===== config.mk =====
export PLATFORM = ihp-sg13g2
export DESIGN_NAME = circle_octant_engine
export DESIGN_NICKNAME = d
export VERILOG_FILES = /design/src/rtl/circle_pkg.sv /design/src/rtl/circle_octant_map.sv /design/src/rtl/circle_octant_engine.sv
export SDC_FILE = /design/constraint.sdc
export NUM_CORES = 1
export LEC_CHECK = 0
export ABC_AREA = 1
export BUFFER_PORTS_ARGS = -buffer_cell sg13g2_buf_2
export CORE_MARGIN = 18
export CORE_UTILIZATION = 62
export CTS_BUF_LIST = sg13g2_buf_4 sg13g2_buf_8
export CTS_CLUSTER_SIZE = 7
export DETAILED_ROUTE_END_ITERATION = 16
export GPL_TIMING_DRIVEN = 0
export PLACE_DENSITY = 0.88
export SYNTH_ARGS = -nofsm -noshare
export SYNTH_HDL_FRONTEND = slang
export SYNTH_SLANG_ARGS = --single-unit

===== constraint.sdc =====
create_clock -name clk -period 3.4 [get_ports clk]
set_clock_uncertainty 0.2 [all_clocks]
set_input_delay 0.17 -clock clk [delete_from_list [all_inputs] [get_ports clk]]
set_output_delay 0.17 -clock clk [all_outputs]
set_load 0.02 [all_outputs]

===== src/rtl/circle_pkg.sv =====
// Shared state encoding, octant indices and decision-variable arithmetic
// for the midpoint circle rasteriser.
package circle_pkg;

  typedef enum logic [1:0] {
    IDLE = 2'd0,
    LOAD = 2'd1,
    PLOT = 2'd2,
    DONE = 2'd3
  } state_t;

  localparam logic [2:0] OCT_0 = 3'd0;
  localparam logic [2:0] OCT_1 = 3'd1;
  localparam logic [2:0] OCT_2 = 3'd2;
  localparam logic [2:0] OCT_3 = 3'd3;
  localparam logic [2:0] OCT_4 = 3'd4;
  localparam logic [2:0] OCT_5 = 3'd5;
  localparam logic [2:0] OCT_6 = 3'd6;
  localparam logic [2:0] OCT_7 = 3'd7;

  localparam int CRIT_MAX_W = 16;
  typedef logic signed [CRIT_MAX_W-1:0] crit_t;

  // Midpoint decision update; x and y are the values before the step.
  function automatic crit_t crit_next(input crit_t crit, input crit_t x, input crit_t y);
    crit_t nxt;
    if (crit <= 16'sd0) begin
      nxt = crit + (y <<< 1) + 16'sd3;
    end else begin
      nxt = crit + ((y - x) <<< 1) + 16'sd5;
    end
    return nxt;
  endfunction

endpackage


===== src/rtl/circle_octant_map.sv =====
// Maps one (x, y) step into octant `oct` around the centre and reports whether
// the resulting pixel lies on screen and inside the x clip window.
module circle_octant_map
  import circle_pkg::*;
#(
  parameter int C_W      = 8,
  parameter int R_W      = 8,
  parameter int SCREEN_W = 160,
  parameter int SCREEN_H = 120
) (
  input  logic [2:0]           oct_i,
  input  logic [C_W-1:0]       cx_i,
  input  logic [C_W-1:0]       cy_i,
  input  logic [R_W-1:0]       x_i,
  input  logic [R_W-1:0]       y_i,
  input  logic [C_W-1:0]       clip_xmin_i,
  input  logic [C_W-1:0]       clip_xmax_i,
  output logic signed [C_W+1:0] px_o,
  output logic signed [C_W+1:0] py_o,
  output logic                 in_bounds_o
);

  localparam int PW = C_W + 2;
  localparam logic signed [PW-1:0] SW_S = PW'(SCREEN_W);
  localparam logic signed [PW-1:0] SH_S = PW'(SCREEN_H);

  logic signed [PW-1:0] cx_s, cy_s, x_s, y_s, dx_s, dy_s;
  logic signed [PW-1:0] xmin_s, xmax_s, px_s, py_s;

  assign cx_s   = signed'({2'b00, cx_i});
  assign cy_s   = signed'({2'b00, cy_i});
  assign x_s    = signed'({{(PW-R_W){1'b0}}, x_i});
  assign y_s    = signed'({{(PW-R_W){1'b0}}, y_i});
  assign xmin_s = signed'({2'b00, clip_xmin_i});
  assign xmax_s = signed'({2'b00, clip_xmax_i});

  // Octant offset selection
  always_comb begin
    dx_s = '0;
    dy_s = '0;
    case (oct_i)
      OCT_0:   begin dx_s =  x_s; dy_s =  y_s; end
      OCT_1:   begin dx_s =  y_s; dy_s =  x_s; end
      OCT_2:   begin dx_s = -y_s; dy_s =  x_s; end
      OCT_3:   begin dx_s = -x_s; dy_s =  y_s; end
      OCT_4:   begin dx_s = -x_s; dy_s = -y_s; end
      OCT_5:   begin dx_s = -y_s; dy_s = -x_s; end
      OCT_6:   begin dx_s =  y_s; dy_s = -x_s; end
      OCT_7:   begin dx_s =  x_s; dy_s = -y_s; end
      default: begin dx_s = '0;   dy_s = '0;   end
    endcase
  end

  assign px_s = cx_s + dx_s;
  assign py_s = cy_s + dy_s;
  assign px_o = px_s;
  assign py_o = py_s;

  // Sign bit rules out negative coordinates before the upper-bound compares.
  assign in_bounds_o = !px_s[PW-1] && (px_s < SW_S) &&
                       !py_s[PW-1] && (py_s < SH_S) &&
                       (px_s >= xmin_s) && (px_s <= xmax_s);

endmodule


===== src/rtl/circle_octant_engine.sv =====
// Midpoint circle rasteriser: walks one eighth of the circle and emits up to
// eight mirrored pixels per step, filtered by an octant mask and x clip window.
module circle_octant_engine
  import circle_pkg::*;
#(
  parameter int C_W      = 8,
  parameter int R_W      = 8,
  parameter int X_W      = 8,
  parameter int Y_W      = 7,
  parameter int SCREEN_W = 160,
  parameter int SCREEN_H = 120,
  parameter int COLOUR_W = 3
) (
  input  logic                clk,
  input  logic                rst_n,
  input  logic                start,
  input  logic [COLOUR_W-1:0] colour,
  input  logic [C_W-1:0]      centre_x,
  input  logic [C_W-1:0]      centre_y,
  input  logic [R_W-1:0]      radius,
  input  logic [7:0]          octant_mask,
  input  logic [C_W-1:0]      clip_xmin,
  input  logic [C_W-1:0]      clip_xmax,
  output logic                finished,
  output logic [X_W-1:0]      vga_x,
  output logic [Y_W-1:0]      vga_y,
  output logic [COLOUR_W-1:0] vga_colour,
  output logic                vga_plot
);

  localparam int PW  = C_W + 2;
  localparam int XYW = R_W + 2;
  localparam int CW  = R_W + 3;
  localparam logic signed [XYW-1:0] ONE_XY = XYW'(1);
  localparam logic signed [CW-1:0]  ONE_C  = CW'(1);
  localparam logic signed [CW-1:0]  ZERO_C = '0;

  state_t                state_q;
  logic [C_W-1:0]        cx_q, cy_q, xmin_q, xmax_q;
  logic [7:0]            mask_q;
  logic [2:0]            oct_q;
  logic signed [XYW-1:0] x_q, y_q;
  logic signed [CW-1:0]  crit_q;
  logic                  finished_q, plot_q;
  logic [X_W-1:0]        vga_x_q;
  logic [Y_W-1:0]        vga_y_q;
  logic [COLOUR_W-1:0]   vga_colour_q;

  crit_t                 crit_wide_s;
  logic signed [CW-1:0]  crit_d;
  logic signed [XYW-1:0] x_d, y_d;
  logic                  done_s, in_bounds_s, hit_s;
  logic signed [PW-1:0]  px_s, py_s;
  logic                  unused_s;

  circle_octant_map #(
    .C_W      (C_W),
    .R_W      (R_W),
    .SCREEN_W (SCREEN_W),
    .SCREEN_H (SCREEN_H)
  ) u_map (
    .oct_i       (oct_q),
    .cx_i        (cx_q),
    .cy_i        (cy_q),
    .x_i         (x_q[R_W-1:0]),
    .y_i         (y_q[R_W-1:0]),
    .clip_xmin_i (xmin_q),
    .clip_xmax_i (xmax_q),
    .px_o        (px_s),
    .py_o        (py_s),
    .in_bounds_o (in_bounds_s)
  );

  assign hit_s = in_bounds_s & mask_q[oct_q];

  // Next (x, y, crit) after the current step; x and y kept signed so radius 0 terminates
  always_comb begin
    crit_wide_s = crit_next(crit_t'(crit_q), crit_t'(x_q), crit_t'(y_q));
    crit_d      = crit_wide_s[CW-1:0];
    y_d         = y_q + ONE_XY;
    if (crit_q <= ZERO_C) begin
      x_d = x_q;
    end else begin
      x_d = x_q - ONE_XY;
    end
    done_s = (y_d > x_d);
  end

  assign unused_s = ^{crit_wide_s[CRIT_MAX_W-1:CW], px_s[PW-1:X_W], py_s[PW-1:Y_W]};

  // Control FSM, step counters and registered pixel port
  always_ff @(posedge clk) begin
    if (!rst_n) begin
      state_q      <= IDLE;
      cx_q         <= '0;
      cy_q         <= '0;
      xmin_q       <= '0;
      xmax_q       <= '0;
      mask_q       <= '0;
      oct_q        <= OCT_0;
      x_q          <= '0;
      y_q          <= '0;
      crit_q       <= '0;
      finished_q   <= 1'b0;
      plot_q       <= 1'b0;
      vga_x_q      <= '0;
      vga_y_q      <= '0;
      vga_colour_q <= '0;
    end else begin
      plot_q <= 1'b0;
      case (state_q)
        IDLE: begin
          finished_q <= 1'b0;
          if (start) begin
            state_q <= LOAD;
          end else begin
            state_q <= IDLE;
          end
        end
        LOAD: begin
          cx_q         <= centre_x;
          cy_q         <= centre_y;
          xmin_q       <= clip_xmin;
          xmax_q       <= clip_xmax;
          mask_q       <= octant_mask;
          vga_colour_q <= colour;
          x_q          <= signed'({2'b00, radius});
          y_q          <= '0;
          crit_q       <= ONE_C - signed'({3'b000, radius});
          oct_q        <= OCT_0;
          state_q      <= PLOT;
        end
        PLOT: begin
          plot_q <= hit_s;
          if (hit_s) begin
            vga_x_q <= px_s[X_W-1:0];
            vga_y_q <= py_s[Y_W-1:0];
          end
          oct_q <= oct_q + 3'd1;
          if (oct_q == OCT_7) begin
            x_q    <= x_d;
            y_q    <= y_d;
            crit_q <= crit_d;
            if (done_s) begin
              state_q    <= DONE;
              finished_q <= 1'b1;
            end
          end
        end
        DONE: begin
          if (!start) begin
            state_q    <= IDLE;
            finished_q <= 1'b0;
          end
        end
        default: begin
          state_q    <= IDLE;
          finished_q <= 1'b0;
        end
      endcase
    end
  end

  assign finished   = finished_q;
  assign vga_plot   = plot_q;
  assign vga_x      = vga_x_q;
  assign vga_y      = vga_y_q;
  assign vga_colour = vga_colour_q;

endmodule


==> metrics.log, run 1 <==
INFO  metric hold_class = in2reg
INFO  metric wl_metal3 = 13,770 microns
INFO  metric grt_first_pass_wirelength = 50,240 microns
INFO  metric drtAntennaViolNets = 0
INFO  metric detailedRoute.firstPassIterationCount = 5
INFO  metric detail_route.wirelength = 32,660 microns
INFO  metric mostFrequentLayoutCell = sg13g2_nand2_1
INFO  metric switching_share = 0.4137
INFO  metric cell_count_final_fillers_out = 1,444
INFO  metric filler_cell_count = 952
INFO  metric summed_instance_area_of_the_synthesized_netlist = 13,600 sq um
INFO  metric synth_sequential_area_ratio = 0.3459
INFO  metric area_enclosed_by_the_die_boundary = 33,890 sq um
INFO  metric detailed_placer_s_ending_hpwl = 24,320 microns
INFO  metric n_tap_cell = 0
INFO  metric worstReg2RegStart = oct_q[0]
INFO  metric ys.warnings.count = 1
INFO  metric grt_start_max_net_pins = 17
INFO  metric route.detailed.drc = 0
INFO  metric timing.reg2reg.setup_slack = 0.22 ns
INFO  metric die_width = 184.1 microns
INFO  metric track_usage = 0.1283
INFO  metric worstSetupEndpointType = register
INFO  metric finalWeightedCongestion = 0.5182
INFO  metric cts-htree-levels = 4
INFO  metric vias_per_cell = 5.825
INFO  metric clk_path_buf_depth = 2
INFO  metric layout.nets = 1,500
INFO  metric tritoncts_sinks = 96
INFO  metric final_util = 0.7855
INFO  metric min_to = x_q[0]
INFO  metric pwr_density_cell = 358.9 nW/um^2
INFO  metric power_frac_comb = 0.543
INFO  metric core-area = 21,240 sq um
INFO  metric synth_top_area_cell = sg13g2_dfrbpq_1
INFO  metric clock.fmax = 314.5 MHz
INFO  metric post_route_cells_drive_above_1_share = 0.09418
INFO  metric synthDominantCellAreaShare = 0.3459
INFO  metric gr-total-overflow = 0
INFO  metric timing_hold_violations_final = 0
INFO  metric areaGrowthSynthToFinish = 22.68%
INFO  metric share_clk_of_total_power = 0.109
INFO  metric synth_seq_cells = 96
INFO  metric crit_required = 3.32 ns
INFO  metric failing_checks = max-fanout violations
INFO  metric period_needed = 3.179 ns
INFO  metric timing.critical_path.slowest_cell_delay = 0.20 ns
INFO  metric wire_per_inst = 22.62 microns
INFO  metric grt_antenna_before_repair = 0
INFO  metric placement.io_buffers = 72
INFO  metric critPathLaunchType = register
INFO  metric max_cap_viol_count = 0
INFO  metric place.detailed.instances = 1,353
INFO  metric p_int = 3.510 mW
INFO  metric critPathKind = reg2reg
INFO  metric tightest_slew = 0.4835 ns
INFO  metric post_synth_inst_count = 1,143
INFO  metric worst_ep_arrival_time = 3.10 ns
INFO  metric timing.max_slew.rel_slack = 0.8072
INFO  metric antenna_cells_inserted = 0
INFO  metric metal4_wirelength = 2666 microns
INFO  metric cts_bufs_inserted = 17
INFO  metric reg2regPathDepth = 29
INFO  metric clk_root_buffer_cell = sg13g2_buf_8
INFO  metric min-delay-start = radius[0]
INFO  metric vdd_ir_drop_max = 8096 uV
INFO  metric starting_density = 0.6403
INFO  metric ys_top_cells_by_area = sg13g2_dfrbpq_1 (35%), sg13g2_nand2_1 (14%), sg13g2_a21oi_1 (6.7%)
INFO  metric clock_pin_slew_worst_setup_and_hold_paths = 0.03 ns
INFO  metric chipHeight = 184.1 microns
INFO  metric highest_count_cells_in_the_layout_ignoring_fill_and_taps = sg13g2_nand2_1 (267), sg13g2_inv_1 (142), sg13g2_buf_1 (105), sg13g2_a21oi_1 (100), sg13g2_nor2_1 (98)
INFO  metric number_of_placement_rows = 38
INFO  metric slowest_stage = sg13g2_nand2_1
INFO  metric setup_viol = 0
INFO  metric num_vias = 8,411
INFO  metric drv_fanout = 1
INFO  metric period_share = 0.9351
INFO  metric timing.final.max_slew_violations = 0
INFO  metric via_count_of_the_first_global_routing_pass = 7,895
INFO  metric whs_path_depth = 3
INFO  metric avgSynthCellArea = 11.90 sq um
INFO  metric worst_skew_pair.late_latency = 0.24 ns
INFO  metric seq_power_share = 0.348
INFO  metric metal2Wirelength = 16,220 microns
INFO  metric status = finished, violations left
INFO  metric netlist-cell-type-count = 31
INFO  metric power.switching = 2.476 mW
INFO  metric boundaryPins = 74
INFO  metric cts_tree = built
INFO  metric p_leak = 382.6 nW
INFO  metric critPathMaxFanout = 8
INFO  metric initialDrtViolationCount = 654
INFO  metric capturing_point_of_the_worst_reg2reg_path = vga_y[4]
[worst max path at each step]
stage / from / end / slack, ns / cells past startpoint
detailed placement: oct_q[0] / vga_y[5] / -0.05 / 29
global placement: oct_q[0] / vga_x[0] / 0.41 / 24
CTS: oct_q[0] / vga_y[5] / 0.005 / 30
global route: oct_q[0] / vga_y[5] / -0.03 / 29
finish: oct_q[0] / vga_y[4] / 0.22 / 29
floorplan: oct_q[0] / vga_x[0] / 0.89 / 24
[cells in the mapped netlist (all sizes together)]
cell	number
nand2	276
inv	146
nor2	107
a21oi	101
dfrbpq	96
o21ai	87
buf	60
xnor2	55
nand3	50
nand2b	35
xor2	26
nor2b	25
a22oi	23
nand4	21
nor3	10
a221oi	9
or2	6
nand3b	3
and2	2
nor4	2
a21o	1
and3	1
tiehi	1
[cell families (layout without fill, tap and decap cells)]
logic type	Yosys count	in the layout	synth area share
buffers and inverters	206	412	0.09662
AND/OR/NAND/NOR	538	538	0.3157
other	1	96	0.0005338
AO/OA/AOI/OAI	221	221	0.1547
XOR/XNOR	81	81	0.08647
flip-flops	96	96	0.3459
[power groups by stage]
stage	registers [mW]	logic (mW)	clock network, mW
after floorplan	2.06	2.27	0
after global placement	2.08	2.82	0
after detailed placement	2.09	3.02	0
after CTS	2.08	3.09	0.654
after global routing	2.10	3.58	0.704
final	2.08	3.25	0.652
[area by class of cell]
| cell class | instances | area [sq um] | share of cell area |
|---|---|---|---|
| multi-input combinational | 840 | 7591 | 0.4551 |
| timing repair buffer | 189 | 1972 | 0.1182 |
| inverter | 146 | 805.6 | 0.04829 |
| sequential | 96 | 4703 | 0.2819 |
| tie | 96 | 696.7 | 0.04177 |
| clock buffer | 17 | 401.0 | 0.02404 |
| buffer | 60 | 511.7 | 0.03067 |
[critical path: cells and delay by family (launching register included)]
kind                   cells  cell delay (ns)
flip-flops                 1             0.19
buffers and inverters      5             0.52
AO/OA/AOI/OAI              3             0.29
AND/OR/NAND/NOR           21             1.87
[sequential cells by signal, indices dropped and copies added (netlist names)]
register    count
mask_q          8
cy_q            8
finished        1
xmax_q          8
crit_q         11
oct_q           3
state_q         2
xmin_q          8
x_q            10
vga_x           8
y_q            10
vga_plot        1
cx_q            8
vga_y           7
vga_colour      3
[routing by layer]
layer   part of all wire  GRT usage
Metal2              0.50     0.3208
Metal3              0.42     0.2010
Metal4             0.082   0.005164
Metal5           0.00024          0
[what timing repair did]
| action | 4_1_cts | 5_1_grt |
|---|---|---|
| resized for setup | 0 | 15 |
| pin swaps | 2 | 12 |
| endpoints found under the setup margin | 7 | 16 |
| hold buffers | 49 | 0 |
| setup buffers | 3 | 22 |
| endpoints found under the hold margin | 49 | 0 |
[per-stage QoR]
| step | power [mW] | worst slack [ns] | hold slack (ns) | TNS (ns) | cell area [sq um] |
|---|---|---|---|---|---|
| floorplan | 4.333 | 0.8866 | 0.06942 | 0 | 14290 |
| global placement | 4.902 | 0.4106 | 0.08262 | 0 | 14940 |
| detailed placement | 5.113 | -0.05041 | 0.07974 | -0.2217 | 15250 |
| CTS | 5.820 | 0.004554 | 0.009909 | 0 | 16480 |
| global route | 6.385 | -0.03091 | 0.01738 | -0.03938 | 16680 |
| finish | 5.986 | 0.2207 | 0.03220 | 0 | 16680 |
No activity file was read; power rests on OpenSTA's default activity.
==> run 2, diff against run 1 <==
Settings changed: CELL_PAD_IN_SITES_DETAIL_PLACEMENT set to 1, CELL_PAD_IN_SITES_GLOBAL_PLACEMENT set to 2, CORE_UTILIZATION 62 to 38.
==> run 2 against run 1 <==
Net effect: the run still ends with max-fanout violations unresolved; critical path depth shrank 2; setup slack gained 0.047 ns; clock power grew 3.8%; sequential share of layout area shrank 0.067 points; critical path type unchanged.
==> metrics.log, run 2 (same netlist as run 1, synthesis figures left out) <==
INFO  metric clock_pin_slew_worst_setup_and_hold_paths = 0.03 ns (about the same)
INFO  metric period_share = 0.9212 (-0.01386)
INFO  metric track_usage = 0.09747 (-0.03081)
INFO  metric footprint_of_the_multi_input_gates = 7602 sq um (+0.14%)
INFO  metric drtAntennaViolNets = 0 (unchanged)
INFO  metric chipHeight = 225.2 microns (+22%)
INFO  metric whs_path_depth = 3 (unchanged)
INFO  metric boundaryPins = 74 (unchanged)
INFO  metric vdd_ir_drop_max = 5523 uV (-32%)
INFO  metric timing.reg2reg.setup_slack = 0.27 ns (+0.05 ns)
INFO  metric critPathMaxFanout = 8 (unchanged)
INFO  metric wl_metal3 = 17,180 microns (+25%)
INFO  metric detailed_placer_s_ending_hpwl = 29,600 microns (+22%)
INFO  metric vias_per_cell = 5.507 (-5.5%)
INFO  metric cts_bufs_inserted = 17 (unchanged)
INFO  metric grt_start_max_net_pins = 17 (unchanged)
INFO  metric timing.max_slew.rel_slack = 0.8119 (+0.004728)
INFO  metric grt_first_pass_wirelength = 57,070 microns (+14%)
INFO  metric filler_cell_count = 2,686 (+180%)
INFO  metric critPathKind = reg2reg
INFO  metric post_route_cells_drive_above_1_share = 0.09550 (+0.001319)
INFO  metric failing_checks = max-fanout violations
INFO  metric die_width = 225.2 microns (+22%)
INFO  metric core-area = 34,940 sq um (+65%)
INFO  metric critPathLaunchType = register
INFO  metric placement.io_buffers = 72 (unchanged)
INFO  metric cts-htree-levels = 4 (unchanged)
INFO  metric via_count_of_the_first_global_routing_pass = 8,463 (+7.2%)
INFO  metric n_tap_cell = 0 (unchanged)
INFO  metric cts_tree = built
INFO  metric starting_density = 0.3892 (-0.2511)
INFO  metric initialDrtViolationCount = 324 (-50%)
INFO  metric antenna_cells_inserted = 0 (unchanged)
INFO  metric num_vias = 7,958 (-5.4%)
INFO  metric largestRegisters = crit_q x11, x_q x10, y_q x10
INFO  metric largest_reg_flops = 11 (unchanged)
INFO  metric p_leak = 1066 nW (+180%)
INFO  metric grt_antenna_before_repair = 0 (unchanged)
INFO  metric number_of_placement_rows = 49 (+29%)
INFO  metric power.total = 6.132 mW (+2.4%)
INFO  metric tightest_slew = 0.4717 ns (-0.01185 ns)
INFO  metric setup_viol = 0 (unchanged)
INFO  metric capturing_point_of_the_worst_reg2reg_path = vga_y[5]
INFO  metric final_design_area_no_fill = 16,720 sq um (+0.24%)
INFO  metric finalSetupTns = 0 ns (unchanged)
INFO  metric route.detailed.drc = 0 (unchanged)
INFO  metric wire_per_inst = 25.62 microns (+13%)
INFO  metric period_needed = 3.132 ns (-0.04711 ns)
INFO  metric area_enclosed_by_the_die_boundary = 50,700 sq um (+50%)
INFO  metric detailedRoute.firstPassIterationCount = 4 (-1)
INFO  metric timing.final.max_slew_violations = 0 (unchanged)
INFO  metric drv_fanout = 1 (unchanged)
INFO  metric detail_route.wirelength = 37,030 microns (+13%)
INFO  metric reg2regPathDepth = 27 (-6.9%)
INFO  metric areaGrowthSynthToFinish = 22.98%
INFO  metric hold_class = in2reg
INFO  metric max_cap_viol_count = 0 (unchanged)
INFO  metric clock.fmax = 319.3 MHz (+1.5%)
INFO  metric layout.nets = 1,501 (+0.067%)
INFO  metric metal2Wirelength = 19,070 microns (+18%)
INFO  metric worstSetupEndpointType = register
INFO  metric metal4_wirelength = 777 microns (-71%)
INFO  metric gr-total-overflow = 0 (unchanged)
INFO  metric tritoncts_sinks = 96 (unchanged)
INFO  metric register_area = 4703 sq um (unchanged)
INFO  metric finalWeightedCongestion = 0.4953 (-4.4%)
INFO  metric mostFrequentLayoutCell = sg13g2_nand2_1
INFO  metric clk_root_buffer_cell = sg13g2_buf_8
INFO  metric clk_path_buf_depth = 2 (unchanged)
INFO  metric worst_skew_pair.late_latency = 0.24 ns (about the same)
INFO  metric place_area = 15,250 sq um (unchanged)
INFO  metric min_to = x_q[7]
INFO  metric crit_required = 3.32 ns (about the same)
INFO  metric worstReg2RegStart = oct_q[0]
INFO  metric pwr_density_cell = 366.7 nW/um^2 (+2.2%)
INFO  metric timing_hold_violations_final = 0 (unchanged)
INFO  metric min-delay-start = radius[7]
INFO  metric status = finished, violations left
INFO  metric highest_count_cells_in_the_layout_ignoring_fill_and_taps = sg13g2_nand2_1 (264), sg13g2_inv_1 (143), sg13g2_buf_1 (105), sg13g2_a21oi_1 (100), sg13g2_nor2_1 (98)
INFO  metric top_register = crit_q
INFO  metric worst_ep_arrival_time = 3.05 ns (-0.05 ns)
-- run 2: cell count changes in the layout (fill, tap and decap cells not counted), sizes merged --
cell and delta:
dlygate4sd3 +1
-- run 2: worst max path at each step --
stage          depth (start not counted)     start  slack [ns]  endpoint
2_1_floorplan                         24  oct_q[0]        0.89  vga_x[0]
3_5_place_dp                          24  oct_q[0]       -0.22  vga_x[2]
5_1_grt                               27  oct_q[0]      -0.005  vga_x[1]
4_1_cts                               32  oct_q[0]        0.02  vga_x[2]
3_3_place_gp                          22  oct_q[0]        0.23  vga_x[1]
6_report                              27  oct_q[0]        0.27  vga_y[5]
-- run 2: through the flow --
stage / util / hold slack (ns) / instances / setup WS [ns]
after global placement: 0.4276 / 0.08075 / 1310 / 0.2278
final: 0.4786 / 0.02710 / 1445 / 0.2678
after floorplan: - / 0.06942 / 1238 / 0.8866
after detailed placement: 0.4365 / 0.08910 / 1353 / -0.2166
after global routing: 0.4786 / 0.01948 / 1445 / -0.005221
after CTS: 0.4745 / 0.006077 / 1433 / 0.02241
-- run 2: metal layers --
layer	global-route usage	part of all wire	up-vias
Metal4	0.0006055	0.021	0
Metal1	-	-	4237
Metal2	0.2288	0.52	3603
Metal3	0.1669	0.46	118
Metal5	0	0	-
-- run 2: final cells by class --
class | count | share of cell area
plain buffers | 60 | 0.03060
repair buffers | 190 | 0.1198
flip-flops and latches | 96 | 0.2812
inverters | 146 | 0.04807
clock buffers | 17 | 0.02398
multi-input cells | 840 | 0.4546
tie cells | 96 | 0.04167
-- run 2: timing repair --
action                                  in CTS  in global routing
gates resized for setup                      2                 16
endpoints found under the setup margin      15                 16
hold endpoints to repair                    50                  0
pin swaps                                    7                 10
setup buffers                               13                 12
hold buffers                                50                  0
-- run 2: power breakdown --
group | switching (mW) | internal, mW
combinational | 2.15 | 1.22
clock | 0.311 | 0.365
sequential | 0.136 | 1.95
total | 2.60 | 3.53
-- run 2: worst max-delay path, cell delays in order, from the launching register on --
cell             delay (ns)
sg13g2_dfrbpq_1        0.19
sg13g2_buf_8           0.08
sg13g2_buf_2           0.12
sg13g2_xnor2_1         0.11
sg13g2_buf_4           0.10
sg13g2_buf_1           0.09
sg13g2_nand2_1         0.04
sg13g2_o21ai_1         0.19
sg13g2_nor2_2          0.15
sg13g2_a21oi_2         0.11
sg13g2_o21ai_1         0.16
sg13g2_nand2_2         0.09
sg13g2_nand2_1         0.05
sg13g2_nand2_2         0.09
sg13g2_nand2_2         0.06
sg13g2_xor2_1          0.20
sg13g2_inv_2           0.10
sg13g2_nand2_1         0.05
sg13g2_nand2_1         0.05
sg13g2_nand2_1         0.04
sg13g2_a21oi_1         0.07
sg13g2_nor2_2          0.11
sg13g2_buf_1           0.09
sg13g2_buf_2           0.09
sg13g2_buf_1           0.16
sg13g2_nand4_1         0.13
sg13g2_nand2_1         0.06
sg13g2_nor2_1          0.04
